<file path="config.mk">
export PLATFORM = ihp-sg13g2
export DESIGN_NAME = mem_port_arbiter
export DESIGN_NICKNAME = d
export VERILOG_FILES = /design/src/rtl/mem_port_arbiter.sv
export SDC_FILE = /design/constraint.sdc
export NUM_CORES = 1
export LEC_CHECK = 0
export ABC_AREA = 0
export BUFFER_PORTS_ARGS = -buffer_cell sg13g2_buf_4
export CAP_MARGIN = 40
export CORE_UTILIZATION = 53
export DETAILED_ROUTE_END_ITERATION = 12
export PLACE_DENSITY = 0.87
export SYNTH_ARGS = -nofsm -noshare
export SYNTH_HDL_FRONTEND = slang
export SYNTH_SLANG_ARGS = --single-unit
</file>
<file path="constraint.sdc">
create_clock -name clk -period 5.7 [get_ports clk]
set_input_delay 1.425 -clock clk [delete_from_list [all_inputs] [get_ports clk]]
set_output_delay 1.425 -clock clk [all_outputs]
set_load 0.02 [all_outputs]
</file>
<file path="src/rtl/mem_port_arbiter.sv">
`timescale 1ns/1ps
// Shares one single-port memory between instruction fetch (IF) and data memory (DM) requesters.
// Latency: gnt/mem_en one cycle after the request is sampled, valid MEM_LAT+2 cycles after it; one access in flight.
// Backpressure: requests are sampled only when no access is in flight; requesters hold req, stall_* track pending work.
module mem_port_arbiter #(
  parameter int ADDR_W     = 32,
  parameter int DATA_W     = 32,
  parameter int MEM_LAT    = 2,
  parameter int STARVE_MAX = 4
) (
  input  logic              clk,
  input  logic              rst,
  input  logic              if_req,
  input  logic [ADDR_W-1:0] if_addr,
  output logic              if_gnt,
  output logic              if_valid,
  output logic [DATA_W-1:0] if_rdata,
  input  logic              dm_req,
  input  logic              dm_we,
  input  logic [ADDR_W-1:0] dm_addr,
  input  logic [DATA_W-1:0] dm_wdata,
  output logic              dm_gnt,
  output logic              dm_valid,
  output logic [DATA_W-1:0] dm_rdata,
  output logic              mem_en,
  output logic              mem_we,
  output logic [ADDR_W-1:0] mem_addr,
  output logic [DATA_W-1:0] mem_wdata,
  input  logic [DATA_W-1:0] mem_rdata,
  output logic              stall_if,
  output logic              stall_mem
);

  localparam logic [1:0] ST_IDLE = 2'd0;
  localparam logic [1:0] ST_BUSY = 2'd1;
  localparam logic [1:0] ST_DONE = 2'd2;

  localparam logic [3:0] LAT_LAST   = 4'(MEM_LAT);
  localparam logic [3:0] STARVE_LIM = 4'(STARVE_MAX);

  logic [1:0]        state_q, state_d;
  logic [3:0]        cnt_q, cnt_d;
  logic [3:0]        starve_q, starve_d;
  logic              owner_dm_q, owner_dm_d;
  logic              we_q, we_d;
  logic              if_gnt_q, if_gnt_d;
  logic              dm_gnt_q, dm_gnt_d;
  logic              if_valid_q, if_valid_d;
  logic              dm_valid_q, dm_valid_d;
  logic [DATA_W-1:0] if_rdata_q, if_rdata_d;
  logic [DATA_W-1:0] dm_rdata_q, dm_rdata_d;
  logic              mem_en_q, mem_en_d;
  logic              mem_we_q, mem_we_d;
  logic [ADDR_W-1:0] mem_addr_q, mem_addr_d;
  logic [DATA_W-1:0] mem_wdata_q, mem_wdata_d;

  logic can_arb;
  logic pick_if;
  logic pick_dm;

  // Grant decision: DONE is also a decision cycle so back-to-back accesses run every MEM_LAT+2 cycles.
  always_comb begin
    can_arb = (state_q == ST_IDLE) || (state_q == ST_DONE);
    pick_if = can_arb && if_req && (!dm_req || (starve_q == STARVE_LIM));
    pick_dm = can_arb && dm_req && !pick_if;
  end

  // Next-state and output computation for the access FSM and the IF starvation counter.
  always_comb begin
    state_d     = state_q;
    cnt_d       = cnt_q;
    owner_dm_d  = owner_dm_q;
    we_d        = we_q;
    if_rdata_d  = if_rdata_q;
    dm_rdata_d  = dm_rdata_q;
    mem_addr_d  = mem_addr_q;
    mem_wdata_d = mem_wdata_q;
    if_gnt_d    = 1'b0;
    dm_gnt_d    = 1'b0;
    if_valid_d  = 1'b0;
    dm_valid_d  = 1'b0;
    mem_en_d    = 1'b0;
    mem_we_d    = 1'b0;

    case (state_q)
      ST_IDLE, ST_DONE: begin
        state_d = ST_IDLE;
        if (pick_if) begin
          state_d    = ST_BUSY;
          cnt_d      = 4'd0;
          owner_dm_d = 1'b0;
          we_d       = 1'b0;
          if_gnt_d   = 1'b1;
          mem_en_d   = 1'b1;
          mem_addr_d = if_addr;
        end else if (pick_dm) begin
          state_d     = ST_BUSY;
          cnt_d       = 4'd0;
          owner_dm_d  = 1'b1;
          we_d        = dm_we;
          dm_gnt_d    = 1'b1;
          mem_en_d    = 1'b1;
          mem_we_d    = dm_we;
          mem_addr_d  = dm_addr;
          mem_wdata_d = dm_wdata;
        end
      end
      ST_BUSY: begin
        if (cnt_q == LAT_LAST) begin
          // mem_rdata is valid in this cycle; writes leave dm_rdata untouched
          state_d = ST_DONE;
          if (owner_dm_q) begin
            dm_valid_d = 1'b1;
            if (!we_q) begin
              dm_rdata_d = mem_rdata;
            end
          end else begin
            if_valid_d = 1'b1;
            if_rdata_d = mem_rdata;
          end
        end else begin
          cnt_d = cnt_q + 4'd1;
        end
      end
      default: begin
        state_d = ST_IDLE;
      end
    endcase

    // Counts DM wins while IF is waiting; IF is forced through once the limit is reached.
    starve_d = starve_q;
    if (!if_req || pick_if) begin
      starve_d = 4'd0;
    end else if (pick_dm && (starve_q != STARVE_LIM)) begin
      starve_d = starve_q + 4'd1;
    end
  end

  // State registers; reset aborts any in-flight access and discards its response.
  always_ff @(posedge clk or posedge rst) begin
    if (rst) begin
      state_q     <= ST_IDLE;
      cnt_q       <= 4'd0;
      starve_q    <= 4'd0;
      owner_dm_q  <= 1'b0;
      we_q        <= 1'b0;
      if_gnt_q    <= 1'b0;
      dm_gnt_q    <= 1'b0;
      if_valid_q  <= 1'b0;
      dm_valid_q  <= 1'b0;
      if_rdata_q  <= '0;
      dm_rdata_q  <= '0;
      mem_en_q    <= 1'b0;
      mem_we_q    <= 1'b0;
      mem_addr_q  <= '0;
      mem_wdata_q <= '0;
    end else begin
      state_q     <= state_d;
      cnt_q       <= cnt_d;
      starve_q    <= starve_d;
      owner_dm_q  <= owner_dm_d;
      we_q        <= we_d;
      if_gnt_q    <= if_gnt_d;
      dm_gnt_q    <= dm_gnt_d;
      if_valid_q  <= if_valid_d;
      dm_valid_q  <= dm_valid_d;
      if_rdata_q  <= if_rdata_d;
      dm_rdata_q  <= dm_rdata_d;
      mem_en_q    <= mem_en_d;
      mem_we_q    <= mem_we_d;
      mem_addr_q  <= mem_addr_d;
      mem_wdata_q <= mem_wdata_d;
    end
  end

  assign if_gnt    = if_gnt_q;
  assign dm_gnt    = dm_gnt_q;
  assign if_valid  = if_valid_q;
  assign dm_valid  = dm_valid_q;
  assign if_rdata  = if_rdata_q;
  assign dm_rdata  = dm_rdata_q;
  assign mem_en    = mem_en_q;
  assign mem_we    = mem_we_q;
  assign mem_addr  = mem_addr_q;
  assign mem_wdata = mem_wdata_q;

  // Stalls are masked during reset so every output reads low while rst is held.
  assign stall_if  = if_req & ~if_valid_q & ~rst;
  assign stall_mem = dm_req & ~dm_valid_q & ~rst;

endmodule
</file>
==> impl_metrics.ini, run 1 <==
[pwr]
internal_power_mw = 3.614
design_power_total_mw = 4.806
clkPwrFrac = 0.250
p_seq_frac = 0.464
power.switching_mw = 1.192
power_frac_comb = 0.286
p_sw_frac = 0.2480
power_leakage_nw = 413.9
peakVddDrop_v = 0.002985
power_density_mw_per_mm2 = 293.0

[setup_path]
crit_path_frequent_cell = buf_4
r2r_cells = 6
crit_path_max_incr_delay_ns = 0.14
worstSetupPathType = in2out
worstPathMaxFanout = 6
crit_path_start_kind = input pin
rrSetupSlack_ns = 4.01
arrival_ns = 1.87
slowest_stage = buf_4
cp.required_ns = 4.28
rr_startpoint = cnt_q[1]$_DFFE_PP0P_
worstReg2RegEnd = dm_rdata[6]$_DFFE_PP0P_
worstPathCellList = buf_4 -> inv_1 -> nor3_1 -> buf_4
end_kind = output pin

[floorplanning]
core_mm2 = 0.02007
start_util = 0.5488
nWellTaps = 0
die_w_um = 179.2
fp.dieH_um = 179.2
dieArea_mm2 = 0.03210
top_level_ports = 269
num_rows = 37

[sta]
drv_fanout = 1
tns_ns = 0
max_slew_margin = 0.8296
worstMarginPinSlew_ns = 0.4271
clock_skew_ns = 0.009302
slew_violations = 0
holdWs_ns = 0.3004
finalHoldViolCount = 0
rsz0062_at_grt = false
setup_viol = 0
fin_crit_ns = 3.293
min_period_over_period = 0.5776
max_freq_mhz = 303.7

[clocking]
cts_buffer_depth = 3
clk_pin_slew_ns = 0.03
cts_tree = done
cts_buffers = 49
cts.sinks = 146
root_buffer = buf_8
post_cts_resized = 0
cts_setup_buffers = 0
clock_latency_ns = 0.37
ctsHoldBuffers = 0
htree_num_levels = 5

[final_layout]
antennaDiodeCount = 0
nets = 940
syn2layout_area_growth_pct = 48.89
drive_above_1_share = 0.3895

[synthesis]
ys_seq_elements = 146
ys_warn_count = 1
syn_avg_cell_area_um2 = 23.69
syn_inst = 465
syn_area_mm2 = 0.01102
seq_area_frac_synth = 0.6493
syn_nets = 598
synth_cell_type_count = 27

[route]
drtPass1Iterations = 4
dr.first_iter.drc_count = 267
vias = 4810
drc = 0
vias_per_cell = 5.873
drt-wirelength-per-cell_um = 33.22
detail-route-antenna-nets = 0
drt_wl_total_mm = 27.21

[grt]
grt_pass1_wl_mm = 40.03
use_metal3 = 0.1498
metal2_usage = 0.3180
antenna_found_initial = 0
grt_max_degree = 17
grt_overflow = 0
metal4_usage = 0.002104
busiest_layer = Metal2
grtUsageTotal = 0.1128
first_global_vias = 5167

[outcome]
status = finished with violations
failed_checks = fanout limit

[worst_hold_path]
holdPathStages = 1
holdPathEnd = dm_valid$_DFF_PP0_
hp-start = owner_dm_q$_DFFE_PP0P_
hold_class = reg2reg

[placement]
portBuffers = 268
place_congestion = 0.5577
dpl.hpwl_mm = 21.65

[job]
cap_violations = 0
cells by family after synthesis:
family / Yosys count / share of synthesized area
buffers and inverters: 100 / 0.07709
DFF: 146 / 0.6493
and+or+nand+nor: 71 / 0.05436
AOI/OAI and AO/OA: 50 / 0.05814
xor gates and xnor gates: 1 / 0.001318
muxes: 97 / 0.1598
synthesized netlist by cell type:
| cell type | number | share of area |
|---|---|---|
| nor3_1 | 6 | 0.0049 |
| nand3_1 | 4 | 0.0033 |
| dfrbpq_1 | 146 | 0.65 |
| mux2_1 | 97 | 0.16 |
| a21o_1 | 3 | 0.0035 |
| buf_8 | 5 | 0.011 |
| buf_2 | 7 | 0.0058 |
| o21ai_1 | 7 | 0.0058 |
| or2_1 | 2 | 0.0016 |
| nor4_2 | 1 | 0.0020 |
| nand3b_1 | 1 | 0.0012 |
| nand2b_1 | 3 | 0.0025 |
| nor2b_1 | 2 | 0.0016 |
| or4_1 | 1 | 0.0013 |
| a21oi_1 | 7 | 0.0058 |
| a22oi_1 | 1 | 0.00098 |
| nand2_1 | 5 | 0.0033 |
| buf_16 | 3 | 0.012 |
| nor2_1 | 37 | 0.024 |
| buf_1 | 8 | 0.0053 |
| nand2b_2 | 1 | 0.0013 |
| buf_4 | 6 | 0.0079 |
| nor4_1 | 2 | 0.0020 |
| inv_1 | 71 | 0.035 |
| xor2_1 | 1 | 0.0013 |
| a221oi_1 | 32 | 0.042 |
| and2_1 | 6 | 0.0049 |
metrics by stage:
step           cells    util  setup WS, ns  cell area, um^2
4_1_cts          819  0.8170         2.413            16400
3_5_place_dp     756  0.7383         2.417            14820
3_3_place_gp     756  0.7383         2.379            14820
5_1_grt          819  0.8170         2.372            16400
6_report         819  0.8170         2.407            16400
2_1_floorplan    465       -         1.578            11020
state kept, by name, indices dropped and copies added (netlist names), 2 cells and up:
| signal | count |
|---|---|
| cnt_q | 4 |
| dm_rdata | 32 |
| if_rdata | 32 |
| mem_addr | 32 |
| mem_wdata | 32 |
| starve_q | 4 |
| state_q | 2 |
per-layer routing:
layer	part of all wire	wire, um	up-vias
Metal1	-	-	2390
Metal2	0.59	16070	2308
Metal3	0.38	10300	112
Metal4	0.031	840	0
Metal5	0	0	-
worst max-delay path: cells and delay by family:
| family | cells | cell delay, ns |
|---|---|---|
| buffers and inverters | 3 | 0.31 |
| AND/OR/NAND/NOR | 1 | 0.13 |
final cells by class:
| type | instances | area, um^2 |
|---|---|---|
| flip-flops and latches | 146 | 7152 |
| clock inverters | 14 | 76.20 |
| fillers | 666 | 3672 |
| inverters | 71 | 386.5 |
| repair buffers | 320 | 4267 |
| clock buffers | 49 | 1504 |
| multi-input cells | 219 | 3014 |
cell usage in the layout, fill, tap and decap left out, drive strengths merged, types with 5 or more instances in the layout:
cell / n
o21ai: 7
nor2: 37
a221oi: 32
inv: 85
a21oi: 7
buf: 369
dfrbpq: 146
nand2: 5
mux2: 97
and2: 6
nor3: 6
power by group through the flow:
stage / registers (mW) / clock network [mW] / logic (mW)
after floorplan: 2.43 / 0 / 0.467
after global placement: 2.22 / 0 / 1.34
after detailed placement: 2.23 / 0 / 1.38
after CTS: 2.23 / 1.21 / 1.39
after global routing: 2.27 / 1.26 / 1.46
final: 2.23 / 1.20 / 1.38
how the worst max path moves through the flow:
stage	from	endpoint	slack, ns	cells past startpoint
after floorplan	rst	cnt_q[0]$_DFFE_PP0P_	1.58	1
after global placement	dm_req	stall_mem	2.38	4
after detailed placement	if_req	stall_if	2.42	4
after CTS	if_req	stall_if	2.41	4
after global routing	dm_req	stall_mem	2.37	4
final	if_req	stall_if	2.41	4
No activity file was read; power rests on OpenSTA's default activity.
==> run 2, diff against run 1 <==
Settings changed: CORE_UTILIZATION 53 to 44, PLACE_DENSITY 0.87 to 0.77.
Clock period 5.7 ns to 2.73 ns, I/O delays scaled along.
==> run 2 against run 1 <==
Effect of this change:
- worst hold slack worse by 0.022 ns
- largest cell class unchanged
- total power is 110% higher
- largest power group unchanged
- critical path depth stayed put
- the run still ends with fanout limit unresolved
==> impl_metrics.ini, run 2 (synthesis gave the netlist of run 1 again) <==
[pwr]
power_leakage_nw = 677.4
peakVddDrop_v = 0.009827
power_density_mw_per_mm2 = 605.3

[placement]
post-place-ws_ns = 0.7889
portBuffers = 268
place_congestion = 0.5744
dpl.hpwl_mm = 21.05

[worst_hold_path]
hp-start = owner_dm_q$_DFFE_PP0P_
holdPathStages = 1
hold_class = reg2reg
holdPathEnd = dm_valid$_DFF_PP0_

[clocking]
post_cts_resized = 0
cts.sinks = 146
clock_latency_ns = 0.37
clk_pin_slew_ns = 0.03
cts_setup_buffers = 0
cts_buffer_depth = 3
htree_num_levels = 5
cts_tree = done
root_buffer = buf_8
cts_buffers = 49
ctsHoldBuffers = 0

[route]
wl_metal3_mm = 10.23
drt_wl_total_mm = 25.74
drc = 0
drt-wirelength-per-cell_um = 31.20
detail-route-antenna-nets = 0
metal4WireLength_um = 757
vias = 4616
drtPass1Iterations = 4
metal2Wirelength_mm = 14.76
vias_per_cell = 5.595
dr.first_iter.drc_count = 225

[floorplanning]
nWellTaps = 0
core_mm2 = 0.02447
start_util = 0.4501
num_rows = 41
top_level_ports = 269
fp.dieH_um = 193.2
die_w_um = 193.2
dieArea_mm2 = 0.03734

[grt]
antenna_found_initial = 0
grt_pass1_wl_mm = 38.71
first_global_vias = 5074
grt_max_degree = 17
grtUsageTotal = 0.09262
grt_overflow = 0

[setup_path]
worstPathMaxFanout = 6
arrival_ns = 1.17
crit_path_start_kind = input pin
rrSetupSlack_ns = 1.02
cp.required_ns = 2.05
crit_path_max_incr_delay_ns = 0.16
r2r_cells = 6
worstReg2RegEnd = dm_rdata[30]$_DFFE_PP0P_
slowest_stage = nor3_1
cp_top_family = buffers and inverters
rr_startpoint = cnt_q[1]$_DFFE_PP0P_
end_kind = output pin
worstSetupPathType = in2out
worstPathCellList = buf_4 -> inv_1 -> nor3_1 -> buf_4
crit_path_frequent_cell = buf_4
critPathLaunch = if_req
path_buf_inv = 3

[final_layout]
nets = 946
syn2layout_area_growth_pct = 49.30
drive_above_1_share = 0.3879
antennaDiodeCount = 0
layout_commonest_cell = buf_4
fillCellCount = 1055
layout_common_cells = buf_4 (268), dfrbpq_1 (146), mux2_1 (97), inv_1 (84), buf_1 (58)

[sta]
setup_slack_ns = 0.8793
worstMarginPinSlew_ns = 0.4129
max_slew_margin = 0.8353
min_period_over_period = 0.6779
finalHoldViolCount = 0
rsz0062_at_grt = false
max_freq_mhz = 540.3
tns_ns = 0
fin_crit_ns = 1.851
slew_violations = 0
setup_viol = 0
clock_skew_ns = 0.004717
drv_fanout = 1

[job]
cap_violations = 0

[outcome]
status = finished with violations
failed_checks = fanout limit
## run 2: cell count changes in the layout (fill, tap and decap cells not counted), sizes merged
cell and change:
buf +6
## run 2: worst max-delay path by stage
stage                                          end  slack [ns]  depth (start not counted)
after floorplan               cnt_q[0]$_DFFE_PP0P_        0.57                          1
after global routing                      stall_if        0.85                          4
after detailed placement  mem_wdata[8]$_DFFE_PP0P_        0.79                          7
final                                     stall_if        0.88                          4
after global placement    mem_wdata[5]$_DFFE_PP0P_        0.86                          7
after CTS                                 stall_if        0.89                          4
## run 2: per-layer routing
metal / track usage / share of wire / up-vias
Metal1: - / - / 2403
Metal2: 0.2508 / 0.57 / 2139
Metal3: 0.1304 / 0.40 / 74
Metal4: 0.002141 / 0.029 / 0
Metal5: 0 / 0 / -
## run 2: through the flow
stage               cell area [um^2]  hold WS [ns]  std cells    util  power, mW
finish                         16450        0.2781        825  0.6720      9.955
global route                   16450        0.2870        825  0.6720      10.36
global placement               14870        0.2697        762  0.6074      7.442
CTS                            16450        0.2770        825  0.6720      10.04
detailed placement             14870        0.2785        762  0.6074      7.512
floorplan                      11020        0.2651        465       -      6.034
## run 2: cell type report
| type | instances | area [um^2] | share of cell area |
|---|---|---|---|
| clock buffer | 49 | 1504 | 0.09146 |
| clock inverter | 14 | 76.20 | 0.004634 |
| inverter | 71 | 388.3 | 0.02361 |
| multi-input combinational | 219 | 3014 | 0.1833 |
| sequential | 146 | 7152 | 0.4349 |
| timing repair buffer | 326 | 4311 | 0.2621 |
## run 2: worst reg2reg max path, stage by stage (launching register included)
cell and delay, ns:
dfrbpq_1 0.21, nand2b_1 0.12, nor4_2 0.20, nand3b_1 0.41, buf_1 0.24, buf_1 0.22
mux2_1 0.18
## run 2: report_power, final
group          internal (mW)  total [mW]  switching, mW
sequential              4.24        4.64          0.392
clock                   1.75        2.50          0.749
combinational           1.55        2.82           1.27
total                   7.55        9.96           2.41
==> run 3, diff against run 2 <==
Clock period 2.73 ns to 1.54 ns, I/O delays scaled along.
==> run 3 against run 2 <==
Effect of this change:
- the flow still finishes with violations (fanout limit)
- wire length shrank 0.44%
- design area grew 1.1%
- sequential cell count is the same
- largest power group unchanged
- global-route usage is essentially flat
- critical endpoint is now dm_rdata[6]$_DFFE_PP0P_
- largest cell class unchanged
- clock power grew 76%
==> impl_metrics.ini, run 3 (synthesis gave the netlist of run 1 again) <==
[clocking]
cts_setup_buffers = 0
cts_buffer_depth = 3
ctsHoldBuffers = 0
cts.sinks = 146
post_cts_resized = 0
cts_tree = done
clock_latency_ns = 0.36
root_buffer = buf_8
cts_buffers = 49
clk_pin_slew_ns = 0.03
htree_num_levels = 5

[sta]
max_slew_margin = 0.9013
drv_fanout = 1
clock_skew_ns = 0.003671
rsz0062_at_grt = false
tns_ns = 0
finalHoldViolCount = 0
fin_crit_ns = 1.355
slew_violations = 0
max_freq_mhz = 737.9
worstMarginPinSlew_ns = 0.2474
min_period_over_period = 0.8800
setup_viol = 0

[worst_hold_path]
hold_class = in2reg
hp-start = dm_we

[setup_path]
crit_path_start_kind = flop
worstSetupPathType = reg2reg
r2r_cells = 6
arrival_ns = 1.60
worstReg2RegEnd = dm_rdata[6]$_DFFE_PP0P_
worstPathMaxFanout = 8
rrSetupSlack_ns = 0.18
crit_path_end = dm_rdata[6]$_DFFE_PP0P_
end_kind = flop
cp.required_ns = 1.79
rr_startpoint = cnt_q[1]$_DFFE_PP0P_
critPathLaunch = cnt_q[1]$_DFFE_PP0P_

[grt]
first_global_vias = 5173
grt_pass1_wl_mm = 38.71
antenna_found_initial = 0
grt_overflow = 0
grtUsageTotal = 0.09215
grt_max_degree = 17

[outcome]
failed_checks = fanout limit
status = finished with violations

[final_layout]
final_area_mm2 = 0.01662
drive_above_1_share = 0.4089
multi_input_area_mm2 = 0.003014
final_cells = 834
layout_common_cells = buf_4 (273), dfrbpq_1 (146), mux2_1 (97), inv_1 (84), buf_1 (46)
syn2layout_area_growth_pct = 50.91
ff_latch_area_mm2 = 0.007152
nets = 955
antennaDiodeCount = 0
fillCellCount = 1065
layout_commonest_cell = buf_4
final_util = 0.6792

[route]
vias_per_cell = 5.584
dr.first_iter.drc_count = 230
detail-route-antenna-nets = 0
wl_metal3_mm = 10.38
metal4WireLength_um = 404
drtPass1Iterations = 4
vias = 4657
drc = 0
metal2Wirelength_mm = 14.84
drt-wirelength-per-cell_um = 30.73
drt_wl_total_mm = 25.63

[floorplanning]
num_rows = 41
nWellTaps = 0
die_w_um = 193.2
fp.dieH_um = 193.2
start_util = 0.4501
top_level_ports = 269
dieArea_mm2 = 0.03734
core_mm2 = 0.02447

[placement]
portBuffers = 268
dpl.hpwl_mm = 21.07
post_dp_cell_area_mm2 = 0.01504
dp.cells = 771
place_congestion = 0.5555

[job]
cap_violations = 0

[pwr]
peakVddDrop_v = 0.009188
power_leakage_nw = 664.0
design_power_total_mw = 17.72
power_density_mw_per_mm2 = 1066
==> run 3: cell count changes in the layout (fill, tap and decap cells not counted) <==
cell | previous run | this run
buf_1 | 58 | 46
buf_2 | 0 | 13
buf_4 | 268 | 273
buf_8 | 33 | 36
inv_2 | 1 | 0
inv_4 | 0 | 1
==> run 3: power by group <==
group / internal (mW) / total, mW / switching, mW
Sequential: 7.52 / 8.22 / 0.696
Clock: 3.10 / 4.41 / 1.31
Combinational: 2.82 / 5.09 / 2.27
==> run 3: cell type report <==
cell class / count / share of cell area
clock buffers: 49 / 0.09048
clock inverters: 14 / 0.004584
inverters: 71 / 0.02358
multi-input cells: 219 / 0.1813
flip-flops and latches: 146 / 0.4303
repair buffers: 335 / 0.2698
==> run 3: stage by stage <==
step                      hold WS, ns  worst slack (ns)
final                          0.1759            0.1848
after CTS                      0.1617            0.1379
after global placement         0.2744            0.1684
after detailed placement       0.2798           0.08007
after floorplan                0.2651            0.3108
after global routing           0.1512           0.05586
==> run 3: worst min path at each step <==
stage / cells past startpoint / endpoint
6_report: 2 / mem_we$_DFF_PP0_
4_1_cts: 2 / mem_we$_DFF_PP0_
3_5_place_dp: 1 / dm_valid$_DFF_PP0_
3_3_place_gp: 1 / dm_valid$_DFF_PP0_
2_1_floorplan: 1 / dm_valid$_DFF_PP0_
5_1_grt: 2 / mem_we$_DFF_PP0_
==> run 3: routing by layer <==
metal   part of all wire  GRT usage
Metal2              0.58     0.2471
Metal4             0.016   0.002022
Metal5                 0          0
Metal3              0.41     0.1318
==> run 3: worst max-delay path, stage by stage (launching register included) <==
cell	delay, ns
dfrbpq_1	0.22
nand2b_1	0.14
nor4_2	0.19
nand3b_1	0.17
buf_4	0.14
buf_1	0.20
mux2_1	0.18
